`src/rtl/sync_debounce_multi.sv`:
```
// sync_debounce_multi
//   Multi-channel input conditioner for board pins (buttons/switches). Each
//   channel has a STAGES-deep synchronizer chain, then a saturating-counter
//   debouncer, then registered rise/fall pulse generation.
// Ports
//   Clk100MHz : system clock, all flops on posedge
//   reset     : synchronous, active-high reset
//   async_in  : raw asynchronous inputs, one bit per channel
//   level     : debounced, synchronized level
//   rise      : 1-cycle pulse when level[i] goes 0->1
//   fall      : 1-cycle pulse when level[i] goes 1->0
//   any_rise  : OR of rise, registered so it aligns with rise
module sync_debounce_multi #(
  parameter int WIDTH           = 4,
  parameter int STAGES          = 3,
  parameter int DEBOUNCE_CYCLES = 4
) (
  input  logic             Clk100MHz,
  input  logic             reset,
  input  logic [WIDTH-1:0] async_in,
  output logic [WIDTH-1:0] level,
  output logic [WIDTH-1:0] rise,
  output logic [WIDTH-1:0] fall,
  output logic             any_rise
);

  localparam int CW = $clog2(DEBOUNCE_CYCLES + 1);
  localparam logic [CW-1:0] CNT_MAX = CW'(DEBOUNCE_CYCLES - 1);

  // sync_q[k] holds stage k of every channel
  logic [WIDTH-1:0] sync_q [STAGES];
  logic [CW-1:0]    cnt_q  [WIDTH];
  logic [CW-1:0]    cnt_d  [WIDTH];
  logic [WIDTH-1:0] s_last;
  logic [WIDTH-1:0] level_d;
  logic [WIDTH-1:0] rise_d;
  logic [WIDTH-1:0] fall_d;

  assign s_last = sync_q[STAGES-1];

  always_ff @(posedge Clk100MHz) begin
    if (reset) begin
      for (int unsigned k = 0; k < STAGES; k++) sync_q[k] <= '0;
    end else begin
      sync_q[0] <= async_in;
      for (int unsigned k = 1; k < STAGES; k++) sync_q[k] <= sync_q[k-1];
    end
  end

  always_comb begin
    level_d = level;
    rise_d  = '0;
    fall_d  = '0;
    for (int unsigned i = 0; i < WIDTH; i++) begin
      cnt_d[i] = cnt_q[i];
      if (s_last[i] == level[i]) begin
        cnt_d[i] = '0;
      end else if (cnt_q[i] == CNT_MAX) begin
        level_d[i] = s_last[i];
        rise_d[i]  = s_last[i];
        fall_d[i]  = ~s_last[i];
        cnt_d[i]   = '0;
      end else begin
        cnt_d[i] = cnt_q[i] + 1'b1;
      end
    end
  end

  always_ff @(posedge Clk100MHz) begin
    if (reset) begin
      for (int unsigned i = 0; i < WIDTH; i++) cnt_q[i] <= '0;
      level    <= '0;
      rise     <= '0;
      fall     <= '0;
      any_rise <= 1'b0;
    end else begin
      for (int unsigned i = 0; i < WIDTH; i++) cnt_q[i] <= cnt_d[i];
      level    <= level_d;
      rise     <= rise_d;
      fall     <= fall_d;
      // taken from next-state so it lands in the same cycle as rise
      any_rise <= |rise_d;
    end
  end

endmodule
```
`config.mk`:
```
export PLATFORM = asap7
export DESIGN_NAME = sync_debounce_multi
export DESIGN_NICKNAME = d
export VERILOG_FILES = /design/src/rtl/sync_debounce_multi.sv
export SDC_FILE = /design/constraint.sdc
export NUM_CORES = 1
export LEC_CHECK = 0
export ABC_AREA = 1
export BUFFER_PORTS_ARGS = -buffer_cell BUFx2_ASAP7_75t_R
export CORE_MARGIN = 1.5
export CORE_UTILIZATION = 54
export CORNER = WC
export DETAILED_ROUTE_END_ITERATION = 10
export GPL_ROUTABILITY_DRIVEN = 0
export PLACE_DENSITY = 0.76
export SETUP_SLACK_MARGIN = 20.0
export SLEW_MARGIN = 40
export SYNTH_ARGS = -nofsm -noshare
export SYNTH_HDL_FRONTEND = slang
export SYNTH_SLANG_ARGS = --single-unit
```
`constraint.sdc`:
```
# times in ps, capacitances in fF
create_clock -name Clk100MHz -period 310 [get_ports Clk100MHz]
set_clock_uncertainty 5 [all_clocks]
set_input_delay 31 -clock Clk100MHz [delete_from_list [all_inputs] [get_ports Clk100MHz]]
set_output_delay 31 -clock Clk100MHz [all_outputs]
set_load 1 [all_outputs]
```
# Word-level counts from Yosys, hierarchy flattened

Memory sizes are Yosys's and may differ from the RTL's.
Cells that the tools add are included.

Input port bits: 6
Bits in registers: 13
Memories: 2
Logic and storage cells: 78
Bits in writable memories: 24
Output and inout port bits: 13

Mux-type cells: 26
Bitwise operators: 19
Equal/unequal tests: 8
$add $sub $neg: 4
Reductions and logical operators: 9

Memory list:

| name   | depth | width | read ports | clocked after memory_dff | write ports | line | text |
|---|---|---|---|---|---|---|---|
| cnt_q  | 4     | 3     | 4          | 0                        | 4           | 32   | `logic [CW-1:0] cnt_q [WIDTH];` |
| sync_q | 3     | 4     | 3          | 0                        | 3           | 31   | `logic [WIDTH-1:0] sync_q [STAGES];` |

Operators with widths:

| kind                | number |
|---|---|
| $mux 3              | 12 |
| $add 3x1->3 const B | 4 |
| $eq 3x2->1 const B  | 4 |
| $mux 4              | 3 |
| $not 1->1           | 12 |
| $reduce_or 3->1     | 4 |
| $mux 1              | 11 |
| $reduce_and 2->1    | 4 |
| $or 1x1->1          | 7 |
| $eq 1x1->1          | 4 |
| $reduce_or 4->1     | 1 |

# Longest topological paths before layout

Gate-level depths: netlist of run 1.

Word-level depth: 4
Gate-level depth with buffers: 5
Mapped depth without buffers: 5

# Worst setup path after synthesis of run 1

OpenSTA, ideal clock, no wires.

Path type: reg2reg
Start: memory sync_q[2][0] (netlist: sync_q[0][8])
End: memory cnt_q[0][1] (netlist bit)
Cell stages (with the launch flop): 5
Path buffers: 0
Period minus slack after synthesis: 247.2 ps
Setup slack: 62.8 ps
Library setup time: 30.0 ps
Arrival time: 212.2 ps
Required time: 275.0 ps
Path through: DFFHQNx1 -> XNOR2x2 -> NOR2x1 -> NAND2x1 -> AOI21x1

RTL lines:

| item               | line |
|---|---|
| start: declaration | 31 |
| end: declaration   | 32 |

# Worst setup path after layout of run 1

Start: register level[2]
End: output port level[2]

RTL lines:

| item                     | line | text |
|---|---|---|
| start: declaration       | 21   | `output logic [WIDTH-1:0] level,` |
| start signal: assignment | 78   | `level <= level_d;` |

No word-level cell between the ends.

==> results.toml, run 1 <==
[critical_path]
worstSetupPathType = "reg -> out"
cp-start-kind = "register"
critPathSlowestCell = "DFFHQNx1"
cp_data_required_time_ps = 274
reg2reg_depth = 4
cp-end-kind = "primary output"
slowest_delay_ps = 103
critPathBufInv = 2
arrival_ps = 235
path_delay_family = "flip-flops"
worstSetupPathDepth = 2
crit_chain = "INVx2 -> BUFx2"
critPathMaxFanout = 3

[timing]
final-hold-violation-count = 0
maxSlewViolCount = 0
tightest_slew_ps = 87.6
rsz0062_at_grt = "no"
min_period_ps = 271
fmax_mhz = 3690
post-route-period-util_pct = 87.5
setup_viol = 0
relSlewSlack_pct = 72.6
tns_ps = 0

[power_and_ir_drop]
peakVddDrop_uv = 2450
powerDensity_mw_per_mm2 = 7550
total_power_mw = 0.173
leakage_nw = 281

[die]
ios = 19
num_rows = 21
die_y_um = 8.98
die_area_sq_um = 80.6
core_sq_um = 33.7
die_x_um = 8.98
start_util_pct = 57.3

[grt]
grt_pass1_vias = 1035
grt_pass1_wl_um = 421
gr-total-overflow = 0
track_usage_pct = 4.17
grt_max_degree = 15

[yosys]
synth-main-ff-cell = "DFFHQNx1"
synth_cells = 135
synth_cell_type_count = 19
netlist_area_sq_um = 19.3
synth_top_cell_by_area = "DFFHQNx1"
synth_area_leaders = "DFFHQNx1 (56%), NOR2x1 (10%), AND2x2 (6.8%)"
yosysTopAreaCellShare_pct = 55.9
synthTopCellsByCount = "DFFHQNx1 (37), NOR2x1 (22), INVx1 (16), AND2x2 (15), NAND2x1 (12)"
synthArstFlopShare_pct = 0
yosysMostFrequentCell = "DFFHQNx1"
seq_area_frac_synth_pct = 55.9
synth-seq-cells = 37
syn_nets = 141
ys_warn_count = 2
postSynthAreaPerCell_sq_um = 0.143

[final_layout]
post_route_cells_drive_above_1_share_pct = 37.6
syn2layout_area_growth_pct = 19.0
nets = 176
fillers = 162
num_antenna_cells = 0

[clock_network]
cts_sinks = 37
clk_pin_slew_ps = 48
cts_buffers = 5
insertion_delay_ps = 75
cts_buffer_depth = 2
cts-root-buf = "BUFx2"
cts_tree = "done"
htreeDepth = 2

[drt]
via_per_inst = 4.89
routedWlPerCell_um = 1.14
final_antenna_net_count = 0
vias = 1036
drc = 0
drt_wl_total_um = 242
drt_iter0_markers = 4
dr.pass1.iters = 2

[placement]
port_buffers = 18
dp_hpwl_um = 185

[hold_path]
min_path_cells = 3
min_path_type = "in -> reg"

[flow_run]
max_cap_violations = 0

[run_status]
outcome = "finished, final reports clean"
what timing repair did:
action | in CTS | in global routing
hold buffers | 9 | 0
setup endpoints to repair | 0 | 2
gates resized for setup | 0 | 0
hold endpoints to repair | 7 | 0
setup buffers | 0 | 3
cells by family (layout without fill, tap and decap cells):
group                     after synthesis  count (layout)  synth area share, %
xor gates and xnor gates                1               1                0.831
and+or+nand+nor                        59              59                 27.3
AOI/OAI and AO/OA                      14              14                 8.31
DFF                                    37              37                 55.9
buffers and inverters                  24              59                 7.63
power breakdown:
group | internal [mW] | switching [mW] | leakage, nW
registers | 0.112 | 0.00103 | 95.5
logic | 0.00392 | 0.00377 | 178
clock network | 0.0199 | 0.0326 | 7.54
placed cells by master (no fill, tap or decap):
master,synthesis,layout
AND2x2,15,15
OR2x2,2,2
AND4x1,1,1
INVx4,1,1
NOR2x1,22,22
DFFHQNx1,37,37
NAND2x1,12,12
BUFx6f,0,1
OAI21x1,3,3
OA21x2,2,2
BUFx4f,0,1
AND4x2,1,1
XNOR2x2,1,1
INVx3,1,1
BUFx2,0,36
INVx1,16,16
AOI21x1,9,9
INVx2,3,3
AND5x1,2,2
AND3x1,4,4
state kept, by name (all words and copies together), names as in the netlist:
name	cells
level	4
any_rise	1
fall	4
cnt_q	12
rise	4
sync_q	12
layout make-up:
cell class / count / area, sq um / area share [%]
Multi-Input combinational cell: 74 / 7.03 / 30.6
Inverter: 21 / 1.04 / 4.51
Clock buffer: 7 / 0.554 / 2.41
Tap cell: 42 / 1.22 / 5.33
Sequential cell: 37 / 10.8 / 47.0
Timing Repair Buffer: 31 / 2.33 / 10.2
metal layers:
metal | track usage (%) | wire length [um]
M7 | 0 | 0
M5 | 1.14 | 4
M6 | 0 | 0
M2 | 8.47 | 102
M4 | 2.66 | 17
M3 | 8.17 | 117
worst reg2reg max path, stage by stage, from the launching register on:
cell and delay [ps]:
DFFHQNx1 102, NOR2x1 38, AND2x2 43, AOI21x1 18, OA21x2 35
metrics by stage:
step                hold WS [ps]  util, %  instances  worst slack, ps  area (sq um)
floorplan                   36.9        -        135             62.8          19.3
global placement            62.8     63.9        193             55.7          21.5
detailed placement          63.0     63.9        193             51.7          21.5
CTS                         10.9     67.5        209             30.3          22.7
global route                12.6     68.2        212             24.9          23.0
finish                      12.6     68.2        212             38.9          23.0
worst paths after layout:
check / startpoint / endpoint / slack (ps)
max: level[2] / level[2] / 39
min: reset / sync_q[0][8] / 13
max reg2reg: cnt_q[0][0] / level[0] / 49
min reg2reg: sync_q[0][5] / sync_q[0][9] / 61
(Power assumes the default switching activity.)
==> run 2: changes to the inputs <==
Settings changed: CORE_UTILIZATION 54 to 27, PLACE_DENSITY 0.76 to 0.44.
==> run 2 against run 1 <==
- hold slack gained 12 ps
- count of clock-buffer cells in the layout unchanged
- cell count is 9.0% higher
- flip-flop and latch count stayed put
- first-iteration DRC count rose to 3.8 times the previous value
- critical path type unchanged
- largest power group unchanged
==> results.toml, run 2 (synthesis gave the netlist of run 1 again) <==
[run_status]
outcome = "finished, final reports clean"

[grt]
gr-total-overflow = 0
grt_pass1_wl_um = 447
grt_pass1_vias = 1062
track_usage_pct = 2.71
grt_max_degree = 15

[die]
die_x_um = 11.5
ios = 19
die_y_um = 11.5
num_rows = 30
die_area_sq_um = 131
core_sq_um = 68.2
start_util_pct = 28.3

[timing]
tns_ps = 0
post-route-period-util_pct = 87.6
tightest_slew_ps = 65.6
fmax_mhz = 3680
rsz0062_at_grt = "no"
maxSlewViolCount = 0
relSlewSlack_pct = 79.5
hold_ws_ps = 24.2
setup_ws_ps = 38.5
final-hold-violation-count = 0
setup_viol = 0
min_period_ps = 272

[placement]
dp.cells = 212
port_buffers = 18
dp_hpwl_um = 199
pre_cts_ws_ps = 52.4

[hold_path]
min_path_cells = 4
min_path_type = "in -> reg"

[final_layout]
multiInputGateArea_sq_um = 7.03
nets = 177
syn2layout_area_growth_pct = 22.1
utilization_pct = 34.5
reg_top3 = "cnt_q (12), sync_q (12)"
instances_no_fill = 231
seqCellArea_sq_um = 10.8
final_cell_mix = "DFFHQNx1 (37), BUFx2 (37), NOR2x1 (22)"
post_route_cells_drive_above_1_share_pct = 38.0
num_antenna_cells = 0
fillers = 337

[drt]
via_per_inst = 4.57
drt_wl_total_um = 264
drc = 0
routedWlPerCell_um = 1.14
dr.pass1.iters = 2
vias = 1055
final_antenna_net_count = 0
drt_iter0_markers = 15

[critical_path]
crit_chain = "INVx2 -> BUFx2"
cp-start-kind = "register"
worstSetupPathType = "reg -> out"
arrival_ps = 236
reg2reg_depth = 4
cp_data_required_time_ps = 274
critPathMaxFanout = 3
slowest_delay_ps = 102
critPathSlowestCell = "DFFHQNx1"
cp-end-kind = "primary output"

[clock_network]
htreeDepth = 2
cts_buffers = 5
insertion_delay_ps = 76
cts-root-buf = "BUFx2"
cts.repair.resized = 0
cts_buffer_depth = 2
clk_pin_slew_ps = 49
cts_tree = "done"
cts_sinks = 37

[power_and_ir_drop]
peakVddDrop_uv = 1490
clkPwrFrac_pct = 30.8
powerDensity_mw_per_mm2 = 7420
leakage_nw = 282
p_int_mw = 0.136
p_seq_share_pct = 64.6
p_comb_share_pct = 4.6
switching_share_pct = 22.1
power.switching_mw = 0.0387

[flow_run]
max_cap_violations = 0
[run 2: cell types whose count changed in the layout (fill, tap and decap cells not counted), sizes merged]
| cell | previous run | this run |
|---|---|---|
| BUF | 38 | 39 |
[run 2: per-stage QoR]
step                      cell area, sq um  total power [mW]
after global placement                22.1             0.124
after global routing                  23.6             0.181
after CTS                             23.3             0.176
final                                 23.6             0.175
after detailed placement              22.1             0.124
after floorplan                       19.3             0.123
[run 2: layout make-up]
cell class / instances / area share, %
clock buffer: 7 / 2.35
inverter: 21 / 4.39
multi-input combinational: 74 / 29.8
sequential: 37 / 45.8
tap: 60 / 7.43
timing repair buffer: 32 / 10.2
[run 2: worst paths after layout]
kind,from,end,slack [ps]
max,level[2],level[2],38
min,async_in[0],sync_q[0][0],24
max reg2reg,sync_q[0][8],cnt_q[0][1],47
min reg2reg,sync_q[0][5],sync_q[0][9],62
[run 2: critical path, delay by kind of cell, from the launching register on]
kind / cells / cell delay [ps]
buffers and inverters: 2 / 57
flip-flops: 1 / 102
[run 2: metal layers]
| metal | wire length [um] | GRT usage [%] | vias up |
|---|---|---|---|
| M1 | - | - | 479 |
| M2 | 111 | 5.39 | 528 |
| M3 | 125 | 5.18 | 34 |
| M4 | 20 | 1.70 | 14 |
| M5 | 7 | 1.05 | 0 |
| M6 | 0 | 0 | 0 |
| M7 | 0 | 0 | - |
[run 2: what timing repair did]
item,in CTS,in global routing
endpoints found under the hold margin,5,0
setup endpoints to repair,0,2
hold buffers,9,0
setup buffers,0,3
[run 2: power groups by stage]
| stage | combinational, mW | sequential, mW | clock [mW] |
|---|---|---|---|
| 2_1_floorplan | 0.00583 | 0.118 | 0 |
| 3_3_place_gp | 0.00659 | 0.118 | 0 |
| 3_5_place_dp | 0.00663 | 0.118 | 0 |
| 4_1_cts | 0.00810 | 0.113 | 0.0554 |
| 5_1_grt | 0.00854 | 0.113 | 0.0590 |
| 6_report | 0.00802 | 0.113 | 0.0538 |
==> run 3: changes to the inputs <==
Settings changed: CAP_MARGIN set to 20, CORE_UTILIZATION 27 to 55, PLACE_DENSITY 0.44 to 0.77.
==> run 3 against run 2 <==
- power is 0.87% lower
- fmax is 2.1% lower
- clock power is 2% lower
- first-iteration DRC count is 33% higher
- critical endpoint is now level[3]
- largest power group unchanged
==> results.toml, run 3 (synthesis gave the netlist of run 1 again) <==
[hold_path]
min_path_type = "in -> reg"
hold_start = "reset"
min_path_cells = 3
whs_endpoint = "sync_q[0][4]"

[timing]
post-route-period-util_pct = 89.4
min_period_ps = 277
final-hold-violation-count = 0
tns_ps = 0
setup_viol = 0
tightest_slew_ps = 94.7
relSlewSlack_pct = 70.4
rsz0062_at_grt = "no"
maxSlewViolCount = 0
fmax_mhz = 3610

[clock_network]
cts_buffers = 5
cts_sinks = 37
htreeDepth = 2
cts_buffer_depth = 2
insertion_delay_ps = 76
clk_pin_slew_ps = 48
cts-root-buf = "BUFx2"
cts_tree = "done"

[critical_path]
cp-end-kind = "primary output"
cp-start-kind = "register"
crit_chain = "INVx2 -> BUFx2"
critPathSlowestCell = "DFFHQNx1"
cp_data_required_time_ps = 274
critPathMaxFanout = 3
rrSetupSlack_ps = 45
arrival_ps = 241
r2r_start = "cnt_q[3][0]"
path_delay_family = "flip-flops"
reg2reg_depth = 5
worstSetupPathType = "reg -> out"
critPathBufInv = 2
worstReg2RegEnd = "any_rise"
slowest_delay_ps = 108

[grt]
grt_util_m3_pct = 8.59
track_usage_pct = 4.32
grt_use_m2_pct = 8.12
busiest_layer = "M3"
grt_pass1_vias = 1079
grt_pass1_wl_um = 428
grt_max_degree = 15
m4_usage_pct = 3.07
gr-total-overflow = 0

[power_and_ir_drop]
peakVddDrop_uv = 5050
leakage_nw = 278
powerDensity_mw_per_mm2 = 7570

[placement]
dp.cells = 194
port_buffers = 18
dp_hpwl_um = 188

[drt]
drt_wl_total_um = 245
vias = 1076
dr.pass1.iters = 2
routedWlPerCell_um = 1.16
drc = 0
final_antenna_net_count = 0
via_per_inst = 5.08
drt_iter0_markers = 20

[final_layout]
seqCellArea_sq_um = 10.8
num_antenna_cells = 0
final_cell_mix = "DFFHQNx1 (37), BUFx2 (37), NOR2x1 (22)"
reg_top3 = "cnt_q (12), sync_q (12)"
instances_no_fill = 212
post_route_cells_drive_above_1_share_pct = 37.6
multiInputGateArea_sq_um = 7.03
nets = 176
syn2layout_area_growth_pct = 18.7
fillers = 173

[run_status]
outcome = "finished, final reports clean"

[die]
die_y_um = 8.92
core_sq_um = 33.4
ios = 19
start_util_pct = 57.8
num_rows = 21
die_area_sq_um = 79.6
die_x_um = 8.92

[flow_run]
max_cap_violations = 0
==> run 3: cell types whose count changed in the layout (fill, tap and decap cells not counted) <==
cell    before  now
BUFx6f       1    0
==> run 3: worst max path at each step <==
stage / depth (start not counted) / to / slack [ps] / start
detailed placement: 4 / cnt_q[0][1] / 50 / sync_q[0][8]
floorplan: 4 / cnt_q[0][1] / 63 / sync_q[0][8]
global placement: 4 / cnt_q[0][1] / 54 / sync_q[0][8]
CTS: 2 / level[2] / 30 / level[2]
global route: 2 / level[3] / 20 / level[3]
finish: 2 / level[3] / 33 / level[3]
==> run 3: cell type report <==
class                   count  area share [%]
inverters                  21            4.52
flip-flops and latches     37            47.1
multi-input cells          74            30.7
well taps                  42            5.35
clock buffers               7            2.42
repair buffers             31            9.87
==> run 3: worst reg2reg max path: cells and delay by family, from the launching register on <==
kind	cells	stage delay, ps
DFF	1	102
and+or+nand+nor	4	118
AOI/OAI and AO/OA	1	18
==> run 3: power breakdown <==
part | leakage (nW) | switching (mW) | internal, mW | total [mW]
sequential | 95.5 | 0.00105 | 0.112 | 0.113
combinational | 175 | 0.00373 | 0.00383 | 0.00774
clock | 7.54 | 0.0326 | 0.0199 | 0.0525
total | 278 | 0.0373 | 0.136 | 0.173
==> run 3: repair_timing <==
action,CTS,global route
setup buffers,0,2
endpoints found under the setup margin,0,1
hold buffers,9,0
hold endpoints to repair,6,0
gates resized for setup,0,0
==> run 3: per-layer routing <==
metal | wire length, um | vias up
M3 | 118 | 40
M5 | 7 | 0
M2 | 98 | 548
M1 | - | 477
M6 | 0 | 0
M4 | 20 | 11
M7 | 0 | -
==> run 3: metrics by stage <==
| step | util (%) | power (mW) | instance area, sq um | worst slack, ps | hold WS (ps) |
|---|---|---|---|---|---|
| floorplan | - | 0.123 | 19.3 | 62.8 | 36.9 |
| global placement | 64.5 | 0.124 | 21.5 | 54.2 | 62.8 |
| detailed placement | 64.5 | 0.124 | 21.5 | 49.5 | 63.0 |
| CTS | 68.2 | 0.174 | 22.7 | 30.0 | 17.0 |
| global route | 68.6 | 0.178 | 22.9 | 20.4 | 12.2 |
| finish | 68.6 | 0.173 | 22.9 | 32.8 | 16.2 |
